File: src/rtl/cmp_pkg.sv
// Shared types for the comparator result tracker.
// Build option CMP_ERR_FLAG_EN: strict one-hot decode (else alb > agb > aeb).
package cmp_pkg;

  typedef enum logic [1:0] {
    CMP_UNK = 2'b00,
    CMP_EQ  = 2'b01,
    CMP_GT  = 2'b10,
    CMP_LT  = 2'b11
  } cmp_state_t;

  typedef struct packed {
    logic       vld;
    cmp_state_t cls;
  } cmp_dec_t;

  function automatic cmp_dec_t cmp_decode(
    input logic aeb,
    input logic agb,
    input logic alb
  );
    cmp_dec_t d;
    d.vld = 1'b0;
    d.cls = CMP_UNK;
`ifdef CMP_ERR_FLAG_EN
    unique case ({alb, agb, aeb})
      3'b100: begin d.vld = 1'b1; d.cls = CMP_LT; end
      3'b010: begin d.vld = 1'b1; d.cls = CMP_GT; end
      3'b001: begin d.vld = 1'b1; d.cls = CMP_EQ; end
      default: ;
    endcase
`else
    priority case (1'b1)
      alb: begin d.vld = 1'b1; d.cls = CMP_LT; end
      agb: begin d.vld = 1'b1; d.cls = CMP_GT; end
      aeb: begin d.vld = 1'b1; d.cls = CMP_EQ; end
      default: ;
    endcase
`endif
    return d;
  endfunction

endpackage

File: src/rtl/cmp_result_tracker_sat_counter.sv
// Saturating up-counter with synchronous clear.
// Used once per comparison class by cmp_result_tracker.
module sat_counter #(
  parameter int W = 8
) (
  input  logic         clk,
  input  logic         rst,
  input  logic         clr,
  input  logic         inc,
  output logic [W-1:0] q
);

  logic [W-1:0] q_q;
  logic [W-1:0] q_d;

  always_comb begin
    q_d = q_q;
    if (clr)
      q_d = '0;
    else if (inc && (q_q != {W{1'b1}}))
      q_d = q_q + 1'b1;
  end

  always_ff @(posedge clk or posedge rst) begin
    if (rst)
      q_q <= '0;
    else
      q_q <= q_d;
  end

  assign q = q_q;

endmodule

File: src/rtl/cmp_result_tracker.sv
// Debounces comparator flags into a stable EQ/GT/LT relation with counts.
// Build option CMP_ERR_FLAG_EN: reject non-one-hot samples, sticky err port.
module cmp_result_tracker
  import cmp_pkg::*;
#(
  parameter int CNT_W = 8,
  parameter int HOLD  = 3
) (
  input  logic                       clk,
  input  logic                       rst,
  input  logic                       in_valid,
  input  logic                       aeb,
  input  logic                       agb,
  input  logic                       alb,
  input  logic                       clr,
  output logic [1:0]                 state,
  output logic                       state_chg,
  output logic [$clog2(HOLD+1)-1:0]  run_len,
  output logic [CNT_W-1:0]           eq_cnt,
  output logic [CNT_W-1:0]           gt_cnt,
`ifdef CMP_ERR_FLAG_EN
  output logic                       err,
`endif
  output logic [CNT_W-1:0]           lt_cnt
);

  localparam int RW = $clog2(HOLD + 1);
  localparam logic [RW-1:0] HOLD_L = RW'(HOLD);
  localparam logic [RW-1:0] ONE_L  = RW'(1);

  cmp_dec_t   dec;
  logic       acc;
  cmp_state_t state_q, state_d;
  cmp_state_t cand_q, cand_d;
  logic [RW-1:0] run_q, run_d;
  logic       chg_q, chg_d;
`ifdef CMP_ERR_FLAG_EN
  logic       bad;
  logic       err_q, err_d;
`endif

  always_comb begin
    dec = cmp_decode(aeb, agb, alb);
    acc = in_valid & ~clr & dec.vld;
  end

  always_comb begin
    state_d = state_q;
    cand_d  = cand_q;
    run_d   = run_q;
    chg_d   = 1'b0;
`ifdef CMP_ERR_FLAG_EN
    bad     = in_valid & ~clr & ~dec.vld;
    err_d   = err_q;
`endif
    if (clr) begin
      state_d = CMP_UNK;
      cand_d  = CMP_UNK;
      run_d   = '0;
`ifdef CMP_ERR_FLAG_EN
      err_d   = 1'b0;
`endif
    end else if (acc) begin
      if (dec.cls == cand_q) begin
        if (run_q != HOLD_L)
          run_d = run_q + ONE_L;
      end else begin
        cand_d = dec.cls;
        run_d  = ONE_L;
      end
      // Commit only once the run reaches HOLD with a new relation
      if ((run_d == HOLD_L) && (cand_d != state_q)) begin
        state_d = cand_d;
        chg_d   = 1'b1;
      end
    end
`ifdef CMP_ERR_FLAG_EN
    else if (bad) begin
      cand_d = CMP_UNK;
      run_d  = '0;
      err_d  = 1'b1;
    end
`endif
  end

  always_ff @(posedge clk or posedge rst) begin
    if (rst) begin
      state_q <= CMP_UNK;
      cand_q  <= CMP_UNK;
      run_q   <= '0;
      chg_q   <= 1'b0;
    end else begin
      state_q <= state_d;
      cand_q  <= cand_d;
      run_q   <= run_d;
      chg_q   <= chg_d;
    end
  end

`ifdef CMP_ERR_FLAG_EN
  always_ff @(posedge clk or posedge rst) begin
    if (rst)
      err_q <= 1'b0;
    else
      err_q <= err_d;
  end

  assign err = err_q;
`endif

  sat_counter #(.W(CNT_W)) u_eq (
    .clk (clk),
    .rst (rst),
    .clr (clr),
    .inc (acc && (dec.cls == CMP_EQ)),
    .q   (eq_cnt)
  );

  sat_counter #(.W(CNT_W)) u_gt (
    .clk (clk),
    .rst (rst),
    .clr (clr),
    .inc (acc && (dec.cls == CMP_GT)),
    .q   (gt_cnt)
  );

  sat_counter #(.W(CNT_W)) u_lt (
    .clk (clk),
    .rst (rst),
    .clr (clr),
    .inc (acc && (dec.cls == CMP_LT)),
    .q   (lt_cnt)
  );

  assign state     = state_q;
  assign state_chg = chg_q;
  assign run_len   = run_q;

endmodule

File: config.mk
export PLATFORM = ihp-sg13g2
export DESIGN_NAME = cmp_result_tracker
export DESIGN_NICKNAME = d
export VERILOG_FILES = /design/src/rtl/cmp_pkg.sv /design/src/rtl/cmp_result_tracker_sat_counter.sv /design/src/rtl/cmp_result_tracker.sv
export SDC_FILE = /design/constraint.sdc
export NUM_CORES = 1
export LEC_CHECK = 0
export BUFFER_PORTS_ARGS = -buffer_cell sg13g2_buf_4
export CAP_MARGIN = 20
export CELL_PAD_IN_SITES_DETAIL_PLACEMENT = 1
export CELL_PAD_IN_SITES_GLOBAL_PLACEMENT = 2
export CORE_ASPECT_RATIO = 0.8
export CORE_MARGIN = 20
export CORE_UTILIZATION = 35
export CTS_BUF_LIST = sg13g2_buf_8
export DETAILED_ROUTE_END_ITERATION = 8
export PLACE_DENSITY = 0.82
export RECOVER_POWER = 50
export SYNTH_ARGS = -nofsm -noshare
export SYNTH_HDL_FRONTEND = slang
export SYNTH_SLANG_ARGS = --single-unit
export TNS_END_PERCENT = 20
File: constraint.sdc
create_clock -name clk -period 1.2 [get_ports clk]
set_input_delay 0.36 -clock clk [delete_from_list [all_inputs] [get_ports clk]]
set_output_delay 0.36 -clock clk [all_outputs]
set_load 0.005 [all_outputs]
==> results of run 1 <==
## logic make-up after synthesis
logic type,after synthesis,share of synthesized area
multiplexers,2,0.0114
AND/OR/NAND/NOR,98,0.290
flip-flops,31,0.479
AO/OA/AOI/OAI,47,0.146
buffers and inverters,26,0.0738
## area by class of cell
type / count / area (sq um)
Timing Repair Buffer: 59 / 700
Sequential cell: 31 / 1520
Clock inverter: 1 / 5.44
Multi-Input combinational cell: 147 / 1420
Inverter: 15 / 81.6
Clock buffer: 9 / 212
Fill cell: 588 / 4480
## flip-flops by register name, indices dropped and copies added (netlist names)
name and count:
state 2, u_lt.q 8, u_gt.q 8, cand_q 2, state_chg 1, u_eq.q 8
run_len 2
## worst min-delay path by stage
stage / endpoint / slack (ns) / depth (start not counted)
floorplan: u_lt.q[0]$_DFFE_PP0P_ / 0.28 / 2
global placement: u_lt.q[2]$_DFFE_PP0P_ / 0.31 / 1
detailed placement: u_lt.q[2]$_DFFE_PP0P_ / 0.32 / 1
CTS: u_lt.q[2]$_DFFE_PP0P_ / 0.33 / 1
global route: u_lt.q[2]$_DFFE_PP0P_ / 0.34 / 1
finish: u_lt.q[2]$_DFFE_PP0P_ / 0.32 / 1
## stage by stage
stage               total power [W]  area [sq um]
floorplan                   0.00151          3170
global placement            0.00157          3730
detailed placement          0.00157          3740
CTS                         0.00242          3960
global route                0.00246          3940
finish                      0.00239          3940
## routing by layer
layer,share of wire,GRT usage,vias to the layer above,routed length (microns)
Metal5,0,0,-,0
Metal4,0.017,0,0,111
Metal3,0.48,0.0917,17,3250
Metal2,0.50,0.129,717,3360
Metal1,-,-,864,-
## cells in the mapped netlist, drive strengths merged
| library cell | number |
|---|---|
| or2 | 4 |
| a221oi | 4 |
| and4 | 5 |
| nand2 | 11 |
| nor2b | 3 |
| a21oi | 27 |
| nand4 | 4 |
| o21ai | 11 |
| dfrbpq | 31 |
| nand3 | 7 |
| mux2 | 2 |
| nor4 | 3 |
| and2 | 9 |
| a22oi | 2 |
| inv | 15 |
| a21o | 3 |
| nor2 | 20 |
| nor3 | 20 |
| and3 | 7 |
| buf | 11 |
| nand2b | 2 |
| nand3b | 3 |
## worst register-to-register path, stage delays in order (launching register included)
cell	delay (ns)
dfrbpq_1	0.26
nand3_1	0.18
nor2_1	0.14
buf_1	0.12
o21ai_1	0.07
a21oi_1	0.09
## power groups by stage
stage / sequential [W] / combinational, W / clock (W)
after floorplan: 0.00144 / 0.0000750 / 0
after global placement: 0.00144 / 0.000125 / 0
after detailed placement: 0.00144 / 0.000128 / 0
after CTS: 0.00143 / 0.000128 / 0.000858
after global routing: 0.00143 / 0.000136 / 0.000898
final: 0.00143 / 0.000121 / 0.000839
==> results.cfg, run 1 <==
[worst_setup_path]
startpoint = rst
required_ns = 1.18
cpMaxStageDelayCell = buf_1
endpoint = u_lt.q[6]$_DFFE_PP0P_
crit_family = buffers and inverters
crit_buf_inv = 4
cp.depth = 4
arrival_ns = 1.07
cpPeakStageDelay_ns = 0.23
startpoint_type = primary input
critPathMaxFanout = 8
crit_chain = dlygate4sd2_1, inv_1, buf_1, buf_1
end_kind = asynchronous set/reset pin
rr_endpoint = u_gt.q[3]$_DFFE_PP0P_
rr_startpoint = u_gt.q[1]$_DFFE_PP0P_
r2r_setup_slack_ns = 0.22
crit_top_cell = buf_1
crit_type = in -> async
reg2reg_depth = 5

[outcome]
status = finished clean

[drt]
ant_nets = 0
viasPerCell = 6.10
detail_route.wl_per_cell_microns = 25.7
dr.pass1.iters = 4
drt_iter0_drc = 44
drc = 0
wl_mm = 6.72
vias = 1598

[grt]
antenna_found_initial = 0
grt_remaining_overflow = 0
grt_usage = 0.0541
grt_pass1_vias = 1775
grt_first_pass_wirelength_mm = 11.1
grt_max_degree = 9

[timing]
drv_fanout = 0
setup_tns_ns = 0
worst_pin_slew_ns = 0.241
finalClockSkew_ns = 0.00124
slew_violations = 0
final.period_utilization = 0.906
fmax_ghz = 0.919
fin_crit_ns = 1.09
slew_headroom = 0.904
whs_ns = 0.317
final-setup-viol-count = 0
worst_slack_ns = 0.112
final_hold_viol_count = 0
rsz0062_at_grt = false

[placement]
dpl_worst_slack_ns = -0.0327
dp_cells = 252
place_congestion = 0.501
io_buffers = 35
hpwl_mm = 5.33

[logic_synthesis]
yosysWarnings = 1
syn_nets = 211
netlist_instances = 204
synth_cell_types = 25
syn_area_per_cell_sq_um = 15.5
synth_seq_cells = 31
seq_area_frac_synth = 0.479
syn_area_sq_um = 3170
synth_area_leaders = dfrbpq_1 (48%), a21oi_1 (7.7%), nor3_1 (5.7%)
synth_top_area_frac = 0.479
synth_area_leader_cell = dfrbpq_1

[clocking]
insertion_delay_ns = 0.17
clock-sinks = 31
clk_pin_slew_ns = 0.02
cts_root_buf = buf_8
cts_tree = built
h-tree-depth = 3
numCtsBuffers = 9
max-clock-path-buffers = 2
cts_setup_buffers = 0
cts_resized = 0
postCtsHoldBufs = 0

[worst_hold_path]
hold_start = u_lt.q[2]$_DFFE_PP0P_
hold_class = reg -> reg

[final_layout]
fin_nets = 270
diodes = 0
layout_common_cells = dfrbpq_1 (31), a21oi_1 (27), buf_1 (22), dlygate4sd2_1 (21)
finish.utilization = 0.468
fin_cells = 262
final_common_cell = dfrbpq_1
drive_above_1_share = 0.0992
areaGrowthSynthToFinish_pct = 24.1

[floorplan]
fp.coreArea_sq_um = 8420
start_util = 0.377
tap_cells = 0
dieArea_sq_um = 18300
die_y_microns = 125
die_w_microns = 146
row_count = 21
ioPinCount = 36

[pwr]
switching_share = 0.155
p_leak_nw = 277
power_frac_seq = 0.598
ir_drop_mv = 8.63
p_per_area_nw_per_um2 = 607
p_int_w = 0.00202
combPwrFrac = 0.051
switchingPower_w = 0.000369
p_clk_frac = 0.351

[job]
max_cap_viol_count = 0
Note: power is estimated with default switching activity, not from simulation.
==> inputs of run 2 (changes only) <==
--- a/config.mk
+++ b/config.mk
@@ -14,7 +14,7 @@
 export CORE_UTILIZATION = 35
 export CTS_BUF_LIST = sg13g2_buf_8
 export DETAILED_ROUTE_END_ITERATION = 8
-export PLACE_DENSITY = 0.82
+export PLACE_DENSITY = 0.8
 export RECOVER_POWER = 50
 export SYNTH_ARGS = -nofsm -noshare
 export SYNTH_HDL_FRONTEND = slang
==> run 2 against run 1 <==
Against the previous run:
- sequential share of layout area up 0.12 points
- non-clock buffer count is 2 lower
- critical path depth grew 1
- clock power fell by 0.8%
- core utilization shrank 0.15 points
- setup slack improved by 0.050 ns
- via count is 1.4% lower
- hold slack better by 0.0019 ns
- combinational power is 3% lower
- maximum frequency grew 4.8%
- critical endpoint is now u_eq.q[5]$_DFFE_PP0P_
- sequential cell count stayed put
==> results.cfg, run 2 (same netlist as run 1, synthesis figures left out) <==
[timing]
whs_ns = 0.319
worst_slack_ns = 0.162
setup_tns_ns = 0
fin_crit_ns = 1.04
final.period_utilization = 0.865
drv_fanout = 0
slew_violations = 0
finalClockSkew_ns = 0.00148
final-setup-viol-count = 0
final_hold_viol_count = 0
worst_pin_slew_ns = 0.241
slew_headroom = 0.904
fmax_ghz = 0.964
rsz0062_at_grt = false

[outcome]
status = finished clean

[floorplan]
dieArea_sq_um = 18300
tap_cells = 0
die_w_microns = 146
row_count = 21
start_util = 0.377
ioPinCount = 36
fp.coreArea_sq_um = 8420
die_y_microns = 125

[worst_setup_path]
startpoint_type = primary input
arrival_ns = 1.08
required_ns = 1.24
crit_type = in -> reg
critPathMaxFanout = 7
end_kind = flip-flop

[drt]
drc = 0
wl_metal4_microns = 13
detail_route.wl_per_cell_microns = 24.5
dr.pass1.iters = 4
ant_nets = 0
viasPerCell = 6.06
vias = 1576
wl_metal2_mm = 3.25
dr_wl_metal3_mm = 3.09
drt_iter0_drc = 66
wl_mm = 6.36

[final_layout]
finish.utilization = 0.466
layout_common_cells = dfrbpq_1 (31), a21oi_1 (27), buf_4 (22), nor3_1 (20), nor2_1 (20)
drive_above_1_share = 0.135
fillCellCount = 580
diodes = 0
fin_nets = 268
areaGrowthSynthToFinish_pct = 23.7
fin_cells = 260
final_common_cell = dfrbpq_1

[clocking]
cts_resized = 0
postCtsHoldBufs = 0
cts_root_buf = buf_8
clock-sinks = 31
h-tree-depth = 3
max-clock-path-buffers = 2
numCtsBuffers = 9
clk_pin_slew_ns = 0.02
insertion_delay_ns = 0.16
cts_tree = built
cts_setup_buffers = 0

[placement]
io_buffers = 35
place_congestion = 0.493
hpwl_mm = 5.11
dp_cells = 250
dpl_worst_slack_ns = -0.0135

[job]
max_cap_viol_count = 0

[grt]
metal3_usage = 0.0886
metal4_usage = 0
grt_remaining_overflow = 0
busiest_layer = Metal2
grt_usage = 0.0507
antenna_found_initial = 0
grtUsagemetal2 = 0.117
grt_pass1_vias = 1715
grt_first_pass_wirelength_mm = 10.6
grt_max_degree = 9

[pwr]
p_per_area_nw_per_um2 = 606
ir_drop_mv = 4.38
p_leak_nw = 279

[worst_hold_path]
hold_class = reg -> reg
run 2: changes by cell type in the layout (fill, tap and decap cells not counted), sizes merged:
cell / delta
buf: +6
dlygate4sd2: -8
run 2: final cells by class:
cell class	instances	area, sq um	share of cell area
clock buffer	9	212	0.0541
clock inverter	1	5.44	0.00139
inverter	15	81.6	0.0208
multi-input combinational	147	1420	0.362
sequential	31	1520	0.387
timing repair buffer	57	688	0.175
run 2: power by group:
group	internal, W	switching, W
Clock	0.000551	0.000281
Sequential	0.00142	0.0000119
Combinational	0.0000511	0.0000663
Total	0.00202	0.000359
run 2: layer usage:
layer	vias to the layer above	part of all wire
Metal5	-	0
Metal4	0	0.0020
Metal3	4	0.49
Metal2	714	0.51
Metal1	858	-
run 2: stage by stage:
stage                     power [W]  area, sq um
after global routing        0.00245         3920
after global placement      0.00157         3730
final                       0.00238         3920
after detailed placement    0.00157         3730
after CTS                   0.00240         3950
after floorplan             0.00151         3170
run 2: path summary, 6_finish.rpt:
check / start / end / slack, ns / depth (start not counted)
max in group asynchronous: rst / u_gt.q[7]$_DFFE_PP0P_ / 0.25 / 3
min in group asynchronous: rst / u_eq.q[6]$_DFFE_PP0P_ / 0.64 / 2
max: aeb / u_eq.q[5]$_DFFE_PP0P_ / 0.16 / 5
max reg2reg: cand_q[1]$_DFFE_PP0P_ / state[1]$_DFFE_PP0P_ / 0.25 / 5
min: u_lt.q[3]$_DFFE_PP0P_ / u_lt.q[3]$_DFFE_PP0P_ / 0.32 / 2
min reg2reg: u_lt.q[3]$_DFFE_PP0P_ / u_lt.q[3]$_DFFE_PP0P_ / 0.32 / 2
run 2: worst max-delay path: stages:
cell and delay (ns):
buf_1 0.13, and2_1 0.16, nand4_1 0.20, o21ai_1 0.14
a21oi_1 0.08
==> inputs of run 3 (changes only) <==
--- a/config.mk
+++ b/config.mk
@@ -11,12 +11,13 @@
 export CELL_PAD_IN_SITES_GLOBAL_PLACEMENT = 2
 export CORE_ASPECT_RATIO = 0.8
 export CORE_MARGIN = 20
-export CORE_UTILIZATION = 35
+export CORE_UTILIZATION = 36
 export CTS_BUF_LIST = sg13g2_buf_8
 export DETAILED_ROUTE_END_ITERATION = 8
-export PLACE_DENSITY = 0.8
+export PLACE_DENSITY = 0.83
 export RECOVER_POWER = 50
 export SYNTH_ARGS = -nofsm -noshare
 export SYNTH_HDL_FRONTEND = slang
+export SYNTH_HIERARCHICAL = 1
 export SYNTH_SLANG_ARGS = --single-unit
 export TNS_END_PERCENT = 20
==> run 3 against run 2 <==
Against the previous run:
- cell count increased by 0.77%
- combinational power decreased by 8%
- cell area increased by 0.79%
- area after synthesis decreased by 6.8%
- clock skew increased by 0.0021 ns
- sequential cell count unchanged
- maximum frequency decreased by 13%
- first-iteration DRC count increased by 15%
- clock power increased by 2%
- highest routed layer unchanged
==> results.cfg, run 3 <==
[timing]
worst_pin_slew_ns = 0.229
setup_tns_ns = 0
final_hold_viol_count = 0
slew_violations = 0
rsz0062_at_grt = true
finalClockSkew_ns = 0.00357
final-setup-viol-count = 0
final.period_utilization = 0.992
drv_fanout = 0
fmax_ghz = 0.840
worst_slack_ns = 0.00969
fin_crit_ns = 1.19
slew_headroom = 0.909

[outcome]
status = finished clean

[final_layout]
areaGrowthSynthToFinish_pct = 33.8
drive_above_1_share = 0.206
final_common_cell = buf_1
fillCellCount = 525
diodes = 0
finish.utilization = 0.519
regArea_sq_um = 1520
layout_common_cells = buf_1 (33), buf_4 (32), dfrbpq_1 (31), inv_1 (22), a21oi_1 (20)
multiInputGateArea_sq_um = 1340
fin_nets = 270

[drt]
wl_metal2_mm = 3.83
dr_wl_metal3_mm = 3.23
dr.pass1.iters = 4
drt_iter0_drc = 76
wl_metal4_microns = 39
detail_route.wl_per_cell_microns = 27.1
vias = 1619
drc = 0
wl_mm = 7.09
ant_nets = 0
top_layer_used = Metal4
viasPerCell = 6.18

[pwr]
p_leak_nw = 227
ir_drop_mv = 3.57
p_per_area_nw_per_um2 = 601

[floorplan]
ioPinCount = 36
die_y_microns = 121
die_w_microns = 141
row_count = 20
tap_cells = 0
dieArea_sq_um = 17100
fp.coreArea_sq_um = 7620
start_util = 0.388

[grt]
antenna_found_initial = 0
grt_remaining_overflow = 0
grt_usage = 0.0598
grt_max_degree = 9
grt_pass1_vias = 1699
grt_first_pass_wirelength_mm = 11.2

[placement]
dpl_worst_slack_ns = -0.139
io_buffers = 35
hpwl_mm = 5.42
place_congestion = 0.494

[worst_setup_path]
startpoint = alb
rr_endpoint = state[1]$_DFFE_PP0P_
critPathMaxFanout = 7
cp.depth = 8
end_kind = flip-flop
endpoint = u_eq/q[3]$_DFFE_PP0P_
arrival_ns = 1.24
crit_buf_inv = 3
cpPeakStageDelay_ns = 0.17
cpMaxStageDelayCell = and3_1
rr_startpoint = cand_q[0]$_DFFE_PP0P_
crit_chain = buf_4, nor2_1, and3_1, nand4_1, buf_1, nor3_2, buf_1, nor3_1
required_ns = 1.25
reg2reg_depth = 5
crit_family = simple AND/OR/NAND/NOR gates
crit_top_cell = buf_1
crit_type = in -> reg
r2r_setup_slack_ns = 0.13
startpoint_type = primary input

[logic_synthesis]
synth.most_common_cell = dfrbpq_1
synth_ff_type = dfrbpq_1
synth_seq_cells = 31
synth_cell_types = 24
syn_nets = 190
synth_area_leader_cell = dfrbpq_1
yosysWarnings = 6
syn_area_sq_um = 2960
synth_area_leaders = dfrbpq_1 (51%), a21oi_1 (6.1%), nor3_1 (6.1%)
seq_area_frac_synth = 0.514
netlist_instances = 183
syn_area_per_cell_sq_um = 16.2
synth_top_area_frac = 0.514
ys_top_cells_by_count = dfrbpq_1 (31), inv_1 (21), a21oi_1 (20), nor3_1 (20), nor2_1 (15)

[clocking]
numCtsBuffers = 9
max-clock-path-buffers = 2
clock-sinks = 31
postCtsHoldBufs = 0
cts_tree = built
h-tree-depth = 3
clk_pin_slew_ns = 0.03
insertion_delay_ns = 0.17
cts_root_buf = buf_8

[worst_hold_path]
hold_class = reg -> reg
holdPathStages = 2

[job]
max_cap_viol_count = 0
run 3: worst min path at each step:
| stage | from | endpoint |
|---|---|---|
| after floorplan | u_eq/q[7]$_DFFE_PP0P_ | u_eq/q[7]$_DFFE_PP0P_ |
| after global placement | run_len[0]$_DFFE_PP0P_ | run_len[1]$_DFFE_PP0P_ |
| after detailed placement | u_lt/q[7]$_DFFE_PP0P_ | u_lt/q[7]$_DFFE_PP0P_ |
| after CTS | u_lt/q[7]$_DFFE_PP0P_ | u_lt/q[7]$_DFFE_PP0P_ |
| after global routing | u_lt/q[7]$_DFFE_PP0P_ | u_lt/q[7]$_DFFE_PP0P_ |
| final | run_len[0]$_DFFE_PP0P_ | run_len[1]$_DFFE_PP0P_ |
run 3: logic make-up after synthesis:
kind of cell,count (synthesis),synth area share
flip-flops,31,0.514
buffers and inverters,21,0.0387
XOR/XNOR,4,0.0196
multiplexers,1,0.00614
AO/OA/AOI/OAI,32,0.110
AND/OR/NAND/NOR,94,0.312
run 3: layout make-up:
| cell class | count | share of cell area |
|---|---|---|
| clock inverters | 1 | 0.00138 |
| repair buffers | 69 | 0.192 |
| multi-input cells | 131 | 0.340 |
| clock buffers | 9 | 0.0537 |
| flip-flops and latches | 31 | 0.384 |
| inverters | 21 | 0.0289 |
run 3: repair_timing:
| action | in CTS | in global routing |
|---|---|---|
| gates resized for setup | 0 | 5 |
| setup endpoints to repair | 0 | 5 |
| setup buffers | 0 | 7 |
run 3: through the flow:
step | cells | total power, W | hold slack (ns) | instance area, sq um
2_1_floorplan | 183 | 0.00147 | 0.290 | 2960
3_3_place_gp | 246 | 0.00154 | 0.304 | 3670
3_5_place_dp | 246 | 0.00154 | 0.314 | 3670
4_1_cts | 256 | 0.00239 | 0.325 | 3880
5_1_grt | 262 | 0.00245 | 0.352 | 3960
6_report | 262 | 0.00238 | 0.321 | 3960
run 3: tightest hold or removal path, stage by stage, from the launching register on:
cell      delay (ns)
dfrbpq_1        0.20
nand2_1         0.04
nand2_1         0.05
run 3: power by group:
part	switching [W]	internal, W	total [W]
Sequential	0.0000108	0.00141	0.00143
Combinational	0.0000602	0.0000477	0.000108
Clock	0.000294	0.000551	0.000845
Total	0.000365	0.00201	0.00238
run 3: layer usage:
metal	global-route usage	vias to the layer above
Metal1	-	841
Metal2	0.149	768
Metal3	0.0972	10
Metal4	0	0
Metal5	0	-
